==> config.mk <==
export PLATFORM = asap7
export DESIGN_NAME = spi_slave_if_flat
export DESIGN_NICKNAME = d
export VERILOG_FILES = /design/src/rtl/spi_slave_if_pkg.sv /design/src/rtl/spi_slave_if_if.sv /design/src/rtl/spi_slave_if_pin_sync_edge.sv /design/src/rtl/spi_slave_if.sv /design/src/flat_wrapper.sv
export SDC_FILE = /design/constraint.sdc
export NUM_CORES = 1
export LEC_CHECK = 0
export ABC_AREA = 1
export BUFFER_PORTS_ARGS = -buffer_cell BUFx2_ASAP7_75t_R
export CAP_MARGIN = 30
export CORE_MARGIN = 0.5
export CORE_UTILIZATION = 25
export CORNER = TC
export CTS_BUF_LIST = BUFx4_ASAP7_75t_R
export CTS_CLUSTER_DIAMETER = 25
export DETAILED_ROUTE_END_ITERATION = 10
export GPL_TIMING_DRIVEN = 0
export PLACE_DENSITY = 0.41
export RECOVER_POWER = 25
export SLEW_MARGIN = 30
export SYNTH_ARGS = -nofsm -noshare
export SYNTH_HDL_FRONTEND = slang
export SYNTH_SLANG_ARGS = --single-unit
==> constraint.sdc <==
# times in ps, capacitances in fF
create_clock -name clk -period 260 [get_ports clk]
set_clock_uncertainty 15 [all_clocks]
set_input_delay 52 -clock clk [delete_from_list [all_inputs] [get_ports clk]]
set_output_delay 52 -clock clk [all_outputs]
set_load 2 [all_outputs]
==> src/rtl/spi_slave_if_pkg.sv <==
// Shared definitions for the SPI slave front end: mode-0 framing constants and
// the command opcodes the downstream decoder dispatches on.
package spi_slave_if_pkg;

  localparam logic SPI_CPOL = 1'b0;
  localparam logic SPI_CPHA = 1'b0;
  localparam int   SPI_BITS = 8;
  localparam int   BITCNT_W = $clog2(SPI_BITS);

  typedef enum logic [7:0] {
    SET_LED          = 8'd0,
    BRAM_POKE        = 8'd1,
    BRAM_PEEK        = 8'd2,
    DBUS_READ        = 8'd3,
    DBUS_WRITE       = 8'd4,
    DATA_READY       = 8'd5,
    SET_BREAKPOINT   = 8'd6,
    CLEAR_BREAKPOINT = 8'd7
  } spi_cmd_e;

endpackage

==> src/rtl/spi_slave_if_if.sv <==
// Byte-level link between the SPI front end and the command decoder.
// Strobes are single-cycle, no back-pressure: the decoder must accept every
// rx_valid, and must present the next reply on tx_data before tx_load fires.
interface spi_slave_if_if
  import spi_slave_if_pkg::*;
#(
  parameter int IDX_W = 8
);
  logic                rx_valid;
  logic [SPI_BITS-1:0] rx_data;
  logic                rx_first;
  logic [IDX_W-1:0]    byte_idx;
  logic [SPI_BITS-1:0] tx_data;
  logic                tx_load;
  logic                frame_start;
  logic                frame_end;
  logic                frame_abort;

  // master: the SPI front end; slave: the command decoder
  modport master (
    output rx_valid, rx_data, rx_first, byte_idx, tx_load,
           frame_start, frame_end, frame_abort,
    input  tx_data
  );

  modport slave (
    input  rx_valid, rx_data, rx_first, byte_idx, tx_load,
           frame_start, frame_end, frame_abort,
    output tx_data
  );
endinterface

==> src/rtl/spi_slave_if_pin_sync_edge.sv <==
// N-stage synchroniser for one asynchronous pin, plus a history flop so that
// rise/fall pulses come out one cycle wide.
module pin_sync_edge #(
  parameter int   STAGES    = 2,
  parameter logic RESET_VAL = 1'b0
) (
  input  logic clk,
  input  logic reset,
  input  logic pin,
  output logic lvl,
  output logic rise,
  output logic fall
);

  logic [STAGES-1:0] sync_q, sync_d;
  logic              hist_q, hist_d;

  always_comb begin
    sync_d = {sync_q[STAGES-2:0], pin};
    hist_d = sync_q[STAGES-1];
  end

  always_ff @(posedge clk) begin
    if (reset) begin
      sync_q <= {STAGES{RESET_VAL}};
      hist_q <= RESET_VAL;
    end else begin
      sync_q <= sync_d;
      hist_q <= hist_d;
    end
  end

  assign lvl  = sync_q[STAGES-1];
  assign rise = lvl & ~hist_q;
  assign fall = ~lvl & hist_q;

endmodule

==> src/rtl/spi_slave_if.sv <==
// SPI mode-0 slave front end: oversamples SCK/CS/MOSI on clk, emits received
// bytes as strobes with frame position, and shifts reply bytes out on MISO.
module spi_slave_if
  import spi_slave_if_pkg::*;
#(
  parameter int SYNC_STAGES = 2,
  parameter int IDX_W       = 8
) (
  input  logic clk,
  input  logic reset,
  input  logic SCK,
  input  logic MOSI,
  input  logic CS,
  output logic MISO,
  output logic miso_oe,
  spi_slave_if_if.master bus
);

  localparam int FILL_W = $clog2(SYNC_STAGES + 2);
  localparam logic [BITCNT_W-1:0] BIT_LAST = BITCNT_W'(SPI_BITS - 1);

  logic sck_lvl_unused, sck_rise, sck_fall;
  logic cs_lvl, cs_rise, cs_fall;
  logic mosi_lvl, mosi_rise_unused, mosi_fall_unused;

  pin_sync_edge #(.STAGES(SYNC_STAGES), .RESET_VAL(1'b0)) u_sck_sync (
    .clk(clk), .reset(reset), .pin(SCK),
    .lvl(sck_lvl_unused), .rise(sck_rise), .fall(sck_fall)
  );

  pin_sync_edge #(.STAGES(SYNC_STAGES), .RESET_VAL(1'b1)) u_cs_sync (
    .clk(clk), .reset(reset), .pin(CS),
    .lvl(cs_lvl), .rise(cs_rise), .fall(cs_fall)
  );

  pin_sync_edge #(.STAGES(SYNC_STAGES), .RESET_VAL(1'b0)) u_mosi_sync (
    .clk(clk), .reset(reset), .pin(MOSI),
    .lvl(mosi_lvl), .rise(mosi_rise_unused), .fall(mosi_fall_unused)
  );

  logic [FILL_W-1:0]   fill_q, fill_d;
  logic                armed_q, armed_d;
  logic [BITCNT_W-1:0] bitcnt_q, bitcnt_d;
  logic [IDX_W-1:0]    byte_idx_q, byte_idx_d;
  logic [SPI_BITS-1:0] rx_shift_q, rx_shift_d;
  logic [SPI_BITS-1:0] rx_data_q, rx_data_d;
  logic                rx_valid_q, rx_valid_d;
  logic                rx_first_q, rx_first_d;
  logic [SPI_BITS-1:0] tx_shift_q, tx_shift_d;

  logic fill_done, cs_active;
  logic frame_start, frame_end, frame_abort;
  logic sck_rise_act, sck_fall_act, tx_load;
  logic [SPI_BITS-1:0] rx_byte;

  // The CS pipeline resets to "idle high"; it only counts as a real CS level
  // once every stage holds a post-reset pin sample, otherwise a CS held low
  // through reset would look like a fresh assertion.
  assign fill_done = (fill_q == FILL_W'(SYNC_STAGES));

  assign cs_active    = armed_q & ~cs_lvl;
  assign frame_start  = armed_q & cs_fall;
  assign frame_end    = armed_q & cs_rise;
  assign frame_abort  = frame_end & (bitcnt_q != '0);
  assign sck_rise_act = sck_rise & cs_active & ~frame_start;
  assign sck_fall_act = sck_fall & cs_active & ~frame_start;
  assign tx_load      = frame_start | (sck_fall_act & (bitcnt_q == '0));
  assign rx_byte      = {rx_shift_q[SPI_BITS-2:0], mosi_lvl};

  always_comb begin
    fill_d     = fill_done ? fill_q : fill_q + FILL_W'(1);
    armed_d    = armed_q | (cs_lvl & fill_done);
    bitcnt_d   = bitcnt_q;
    byte_idx_d = byte_idx_q;
    rx_shift_d = rx_shift_q;
    rx_data_d  = rx_data_q;
    rx_valid_d = 1'b0;
    rx_first_d = 1'b0;
    tx_shift_d = tx_shift_q;

    if (frame_start) begin
      bitcnt_d   = '0;
      byte_idx_d = '0;
      tx_shift_d = bus.tx_data;
    end else begin
      if (sck_rise_act) begin
        rx_shift_d = rx_byte;
        bitcnt_d   = bitcnt_q + BITCNT_W'(1);
        if (bitcnt_q == BIT_LAST) begin
          rx_data_d  = rx_byte;
          rx_valid_d = 1'b1;
          rx_first_d = (byte_idx_q == '0);
          if (byte_idx_q != '1) byte_idx_d = byte_idx_q + IDX_W'(1);
        end
      end
      if (sck_fall_act) begin
        if (bitcnt_q == '0) tx_shift_d = bus.tx_data;
        else                tx_shift_d = {tx_shift_q[SPI_BITS-2:0], 1'b0};
      end
      // A partial byte at CS release is simply dropped
      if (frame_end) bitcnt_d = '0;
    end
  end

  always_ff @(posedge clk) begin
    if (reset) begin
      fill_q     <= '0;
      armed_q    <= 1'b0;
      bitcnt_q   <= '0;
      byte_idx_q <= '0;
      rx_shift_q <= '0;
      rx_data_q  <= '0;
      rx_valid_q <= 1'b0;
      rx_first_q <= 1'b0;
      tx_shift_q <= '0;
    end else begin
      fill_q     <= fill_d;
      armed_q    <= armed_d;
      bitcnt_q   <= bitcnt_d;
      byte_idx_q <= byte_idx_d;
      rx_shift_q <= rx_shift_d;
      rx_data_q  <= rx_data_d;
      rx_valid_q <= rx_valid_d;
      rx_first_q <= rx_first_d;
      tx_shift_q <= tx_shift_d;
    end
  end

  assign MISO             = tx_shift_q[SPI_BITS-1];
  assign miso_oe          = cs_active;
  assign bus.rx_valid     = rx_valid_q;
  assign bus.rx_data      = rx_data_q;
  assign bus.rx_first     = rx_first_q;
  assign bus.byte_idx     = byte_idx_q;
  assign bus.tx_load      = tx_load;
  assign bus.frame_start  = frame_start;
  assign bus.frame_end    = frame_end;
  assign bus.frame_abort  = frame_abort;

endmodule

==> src/flat_wrapper.sv <==
// flat-port wrapper written by rule: the top's interface ports become plain ports
module spi_slave_if_flat import spi_slave_if_pkg::*;
#(
  parameter int SYNC_STAGES = 2,
  parameter int IDX_W       = 8
)
  (clk, reset, SCK, MOSI, CS, MISO, miso_oe, bus_rx_valid, bus_rx_data, bus_rx_first, bus_byte_idx, bus_tx_load, bus_frame_start, bus_frame_end, bus_frame_abort, bus_tx_data);
  spi_slave_if_if #(.IDX_W(IDX_W)) bus_i ();
  input  logic clk;
  input  logic reset;
  input  logic SCK;
  input  logic MOSI;
  input  logic CS;
  output logic MISO;
  output logic miso_oe;
  output wire logic [$bits(bus_i.rx_valid)-1:0] bus_rx_valid;
  output wire logic [$bits(bus_i.rx_data)-1:0] bus_rx_data;
  output wire logic [$bits(bus_i.rx_first)-1:0] bus_rx_first;
  output wire logic [$bits(bus_i.byte_idx)-1:0] bus_byte_idx;
  output wire logic [$bits(bus_i.tx_load)-1:0] bus_tx_load;
  output wire logic [$bits(bus_i.frame_start)-1:0] bus_frame_start;
  output wire logic [$bits(bus_i.frame_end)-1:0] bus_frame_end;
  output wire logic [$bits(bus_i.frame_abort)-1:0] bus_frame_abort;
  input wire logic [$bits(bus_i.tx_data)-1:0] bus_tx_data;
  assign bus_rx_valid = bus_i.rx_valid;
  assign bus_rx_data = bus_i.rx_data;
  assign bus_rx_first = bus_i.rx_first;
  assign bus_byte_idx = bus_i.byte_idx;
  assign bus_tx_load = bus_i.tx_load;
  assign bus_frame_start = bus_i.frame_start;
  assign bus_frame_end = bus_i.frame_end;
  assign bus_frame_abort = bus_i.frame_abort;
  assign bus_i.tx_data = bus_tx_data;
  spi_slave_if #(.SYNC_STAGES(SYNC_STAGES), .IDX_W(IDX_W)) u_core (.clk(clk), .reset(reset), .SCK(SCK), .MOSI(MOSI), .CS(CS), .MISO(MISO), .miso_oe(miso_oe), .bus(bus_i));
endmodule
==> results of run 1 <==
[logic make-up after synthesis]
kind of cell,after synthesis
xor gates and xnor gates,7
AOI/OAI and AO/OA,55
DFF,47
buffers and inverters,55
and+or+nand+nor,93
[critical path, delay by kind of cell, from the launching register on]
kind / cells / cell delay (ps)
buf+inv: 2 / 42
flops: 1 / 61
simple gates: 3 / 72
[final cells by class]
type,count,area [um^2]
Sequential cell,47,13.7
Clock buffer,5,0.510
Tap cell,84,2.45
Multi-Input combinational cell,155,17.5
Inverter,47,2.32
Fill cell,685,87.7
Timing Repair Buffer,69,5.74
Buffer,6,0.598
Clock inverter,3,0.481
[metal layers]
metal,part of all wire [%],GRT usage [%],vias to the layer above
M7,0,0,-
M6,0,0,0
M5,2.5,1.64,0
M4,3.8,1.94,25
M3,48,9.63,52
M2,46,12.4,1165
M1,-,-,950
[power breakdown]
group          internal, mW  total [mW]  switching, mW
Clock                0.0415       0.122         0.0803
Combinational        0.0157      0.0321         0.0164
Sequential            0.217       0.220        0.00320
[sequential cells by signal, indices dropped and copies added, names as in the netlist]
signal	count
u_core.fill_q	2
u_core.u_sck_sync.sync_q	2
u_core.bus.rx_first	1
u_core.bus.byte_idx	8
u_core.bus.rx_valid	1
u_core.bus.rx_data	8
u_core.armed_q	1
u_core.tx_shift_q	8
u_core.u_sck_sync.hist_q	1
u_core.u_cs_sync.hist_q	1
u_core.u_cs_sync.sync_q	2
u_core.rx_shift_q	7
u_core.u_mosi_sync.sync_q	2
u_core.bitcnt_q	3
[per-stage QoR]
| step | setup slack, ps | power [mW] |
|---|---|---|
| final | -45.4 | 0.374 |
| after global routing | -58.3 | 0.387 |
| after CTS | -49.6 | 0.376 |
| after detailed placement | -40.0 | 0.255 |
| after global placement | -40.8 | 0.255 |
| after floorplan | -8.03 | 0.249 |
[cells in the final DEF, fill, tap and decap left out, drive strengths merged]
cell / n
NAND2: 43
NOR3: 3
NAND3: 5
AO21: 15
OA21: 4
AND2: 5
DFFHQN: 47
BUF: 80
OAI21: 7
INV: 49
OR3: 8
AND4: 2
CKINVDC: 1
AOI211: 2
OR2: 2
NOR2: 16
AND3: 9
XOR2: 7
OAI22: 4
AOI21: 23
[what timing repair did]
item                                   in CTS  in global routing
hold buffers                                3                  0
setup endpoints to repair                  28                 37
gates resized for setup                    27                 11
pin swaps                                   6                  8
endpoints found under the hold margin       3                  0
setup buffers                              24                  7
gates cloned                                1                  1
[worst paths after layout]
path / start / to / slack [ps] / cells after the start
max: u_core.bitcnt_q[0] / bus_tx_load / -45 / 5
min: bus_tx_data[0] / u_core.tx_shift_q[0] / 2 / 3
max reg2reg: u_core.u_cs_sync.sync_q[1] / u_core.bus.byte_idx[5] / -2 / 8
min reg2reg: u_core.u_sck_sync.sync_q[0] / u_core.u_sck_sync.sync_q[1] / 29 / 1
==> impl_metrics.py, run 1 <==
metrics = {
    "timing": {
        "max_freq_ghz": 3.27,
        "slew_headroom_pct": 75.4,
        "worst_pin_slew_ps": 78.8,
        "fin_tns_setup_ps": -146,
        "setup_ws_ps": -45.4,
        "hold_slack_ps": 2.03,
        "finalSetupViolCount": 6,
        "finalHoldViolations": 0,
        "rsz0062_at_grt": "true",
        "min_period_ps": 305,
        "fin_crit_sh_pct": 117,
        "slew_violations": 0,
    },
    "setup_path": {
        "worstPathArrival_ps": 238,
        "worst_setup_path_end_kind": "output port",
        "path_cells": "AND3x1, BUFx3, OR2x6, AND2x4, BUFx6f",
        "path_max_fanout": 9,
        "crit_type": "reg -> out",
        "slowest_delay_ps": 61,
        "cp.required_ps": 193,
        "start_kind": "flip-flop",
        "cpMaxStageDelayCell": "DFFHQNx1",
    },
    "floorplan": {
        "die_h_um": 12.6,
        "core_um2": 131,
        "io_pins": 37,
        "std_cell_rows": 42,
        "dieArea_um2": 160,
        "initial_utilization_pct": 25.8,
        "fp.dieW_um": 12.6,
    },
    "yosys": {
        "syn_area_um2": 33.8,
        "yosysSeqAreaShare_pct": 40.5,
        "synth_compound_area_share_pct": 18.2,
        "synth.most_common_cell": "DFFHQNx1",
        "synthAdderAreaFrac_pct": 0,
        "syn_inst": 257,
        "syn_nets": 270,
        "synth_common_cells": "47 x DFFHQNx1, 40 x INVx1, 34 x NAND2x1",
        "synth_area_leaders": "DFFHQNx1 40%, NAND2x1 8.8%, AOI21x1 7.9%",
        "synth_ff_type": "DFFHQNx1",
        "synth_xor_xnor_area_share_pct": 3.32,
        "synth.distinct_cells": 29,
        "synthArstFlopShare_pct": 0,
        "yosys.area.top_type": "DFFHQNx1",
        "yosys_warnings": 1,
        "avgSynthCellArea_um2": 0.132,
        "synth-simple-area-share_pct": 29.1,
        "synth_top_area_share_pct": 40.5,
        "synth_comb_area_leader": "simple AND/OR/NAND/NOR gates",
        "synth-seq-cells": 47,
    },
    "power_and_ir_drop": {
        "p_per_area_nw_per_um2": 8630,
        "p_leak_nw": 42.5,
        "vdd_drop_max_mv": 2.65,
    },
    "clock_network": {
        "clock_path_buffers": 2,
        "cts_tree": "built",
        "clock_latency_ps": 61,
        "cts_buffers": 5,
        "cts_root_buffer": "BUFx4",
        "h-tree-depth": 2,
        "clock-sinks": 47,
        "path_clk_slew_ps": 32,
    },
    "run_status": {
        "failed_checks": "setup timing",
        "outcome": "finished with violations",
    },
    "global_routing": {
        "grt_max_degree": 17,
        "grt-ovfl-total": 0,
        "grt_first_pass_wirelength_mm": 1.05,
        "grt_usage_pct": 5.23,
        "grt_pass1_vias": 2224,
    },
    "drt": {
        "wl_um": 631,
        "viasPerCell": 5.27,
        "antenna_left": 0,
        "vias": 2192,
        "drc": 0,
        "post_drt_wl_per_cell_um": 1.52,
        "first_pass_iters": 2,
        "dr_wl_m4_um": 24,
        "drt-initial-drc-count": 20,
        "m2_length_um": 288,
        "dr_wl_m3_um": 301,
    },
    "cells_and_area": {
        "design_area_um2": 43.3,
        "diodes": 0,
        "drive_gt1_share_pct": 39.8,
        "area_delta_synth_final_pct": 28.0,
        "layoutNonFillerInstCount": 416,
        "fin_util_pct": 33.1,
        "num-nets-final": 344,
    },
    "placed_design": {
        "io_buffers": 35,
        "place_congestion": 0.522,
        "place_area_um2": 38.9,
        "dpl.cell_count": 376,
        "hpwl_um": 427,
    },
    "job": {
        "max_cap_violations": 0,
    },
    "worst_hold_path": {
        "min_path_type": "in -> reg",
    },
}
Power figures use the tool's default switching activity.
==> run 2: changes to the inputs <==
CORE_MARGIN = unset   (was 0.5)
PLACE_DENSITY = unset   (was 0.41)
PLACE_DENSITY_LB_ADDON = 0.05   (was unset)
==> impl_metrics.py, run 2 (synthesized netlist as in run 1, its figures left out) <==
metrics = {
    "run_status": {
        "outcome": "finished with violations",
        "failed_checks": "setup timing",
    },
    "drt": {
        "dr_wl_m3_um": 292,
        "post_drt_wl_per_cell_um": 1.62,
        "drc": 0,
        "first_pass_iters": 3,
        "drt-initial-drc-count": 51,
        "antenna_left": 0,
        "dr_wl_m4_um": 39,
        "wl_um": 662,
        "m2_length_um": 304,
        "viasPerCell": 5.36,
        "vias": 2193,
    },
    "clock_network": {
        "cts_buffers": 5,
        "clock-sinks": 47,
        "path_clk_slew_ps": 30,
        "cts_root_buffer": "BUFx4",
        "clock_path_buffers": 2,
        "clock_latency_ps": 60,
        "h-tree-depth": 2,
        "cts_tree": "built",
    },
    "setup_path": {
        "rr_worst_depth": 8,
        "r2r-end": "u_core.bus.byte_idx[4]",
        "reg2reg_slack_ps": -3,
        "crit_type": "reg -> out",
        "slowest_delay_ps": 66,
        "cpMaxStageDelayCell": "DFFHQNx1",
        "start_kind": "flip-flop",
        "path_cells": "INVx3, NAND2x2, NOR2x2, OR2x6, AND2x4, BUFx6f",
        "rr_startpoint": "u_core.u_cs_sync.sync_q[1]",
        "crit_buf_inv": 2,
        "worst_setup_path_end_kind": "output port",
        "path_delay_family": "simple AND/OR/NAND/NOR gates",
        "path_max_fanout": 4,
        "worstPathArrival_ps": 239,
        "cp.required_ps": 193,
    },
    "placed_design": {
        "io_buffers": 35,
        "hpwl_um": 448,
        "place_congestion": 0.517,
    },
    "global_routing": {
        "grt-ovfl-total": 0,
        "grt_max_degree": 16,
        "grt_pass1_vias": 2161,
        "grt_first_pass_wirelength_mm": 1.04,
        "grt_usage_pct": 4.68,
    },
    "timing": {
        "setup_ws_ps": -46.0,
        "hold_slack_ps": 2.82,
        "finalHoldViolations": 0,
        "rsz0062_at_grt": "true",
        "worst_pin_slew_ps": 87.4,
        "slew_violations": 0,
        "max_freq_ghz": 3.27,
        "min_period_ps": 306,
        "slew_headroom_pct": 72.7,
        "fin_crit_sh_pct": 118,
        "finalSetupViolCount": 16,
    },
    "floorplan": {
        "std_cell_rows": 42,
        "dieArea_um2": 186,
        "fp.dieW_um": 13.6,
        "die_h_um": 13.6,
        "initial_utilization_pct": 25.8,
        "core_um2": 131,
        "io_pins": 37,
    },
    "worst_hold_path": {
        "min_path_type": "in -> reg",
        "hold_path_end": "u_core.tx_shift_q[0]",
        "hold_path_depth": 3,
        "worstHoldStart": "bus_tx_data[0]",
    },
    "cells_and_area": {
        "num-nets-final": 337,
        "drive_gt1_share_pct": 39.4,
        "final_cell_mix": "46 x DFFHQNx1, 38 x INVx1, 37 x BUFx2",
        "diodes": 0,
        "area_delta_synth_final_pct": 26.4,
        "mostFrequentLayoutCell": "DFFHQNx1",
        "n_fill_cell": 670,
    },
    "power_and_ir_drop": {
        "p_per_area_nw_per_um2": 8600,
        "vdd_drop_max_mv": 2.39,
        "p_leak_nw": 41.9,
        "p_total_mw": 0.368,
    },
    "job": {
        "max_cap_violations": 0,
    },
}
## run 2: layout make-up
class / instances / area, um^2 / area share (%)
Multi-Input combinational cell: 155 / 17.7 / 41.5
Sequential cell: 47 / 13.7 / 32.1
Timing Repair Buffer: 62 / 5.29 / 12.4
Buffer: 6 / 0.525 / 1.23
Clock buffer: 5 / 0.510 / 1.19
Tap cell: 84 / 2.45 / 5.73
Clock inverter: 3 / 0.233 / 0.546
Inverter: 47 / 2.29 / 5.35
## run 2: how the worst max path moves through the flow
stage | from | endpoint | slack (ps) | cells past startpoint
final | u_core.armed_q | bus_tx_load | -46 | 6
after detailed placement | u_core.armed_q | bus_tx_load | -39 | 7
after CTS | u_core.armed_q | bus_tx_load | -53 | 7
after floorplan | u_core.armed_q | bus_tx_load | -8 | 6
after global routing | u_core.armed_q | bus_tx_load | -57 | 6
after global placement | u_core.armed_q | bus_tx_load | -42 | 7
## run 2: metal layers
metal  track usage, %  share of wire, %  up-vias
M1                  -                 -      936
M2               10.8                46     1154
M3               8.39                44       77
M4               1.68               5.9       26
M5               2.17               3.9        0
M6                  0                 0        0
M7                  0                 0        -
## run 2: power by group
| part | leakage [nW] | internal, mW | switching, mW |
|---|---|---|---|
| sequential | 10.4 | 0.217 | 0.00343 |
| combinational | 30.6 | 0.0144 | 0.0159 |
| clock | 0.853 | 0.0402 | 0.0773 |
## run 2: through the flow
step,std cells,setup TNS [ps],setup WS [ps],utilization (%),area (um^2)
floorplan,257,-8.03,-8.03,-,33.9
global placement,376,-194,-42.2,29.7,38.9
detailed placement,376,-172,-39.3,29.7,38.9
CTS,404,-300,-52.8,31.8,41.7
global route,409,-394,-57.0,32.6,42.8
finish,409,-165,-46.0,32.6,42.8
## run 2: worst min-delay path, stage by stage
cell	delay, ps
BUFx2	16
NAND3x1	17
AOI21x1	10
## run 2: what timing repair did
action                                  in CTS  in global routing
hold buffers                                 3                  0
endpoints found under the hold margin        3                  0
pin swaps                                    6                  8
gates resized for setup                     23                 16
setup buffers                               17                  7
endpoints found under the setup margin      27                 27
gates cloned                                 1                  0
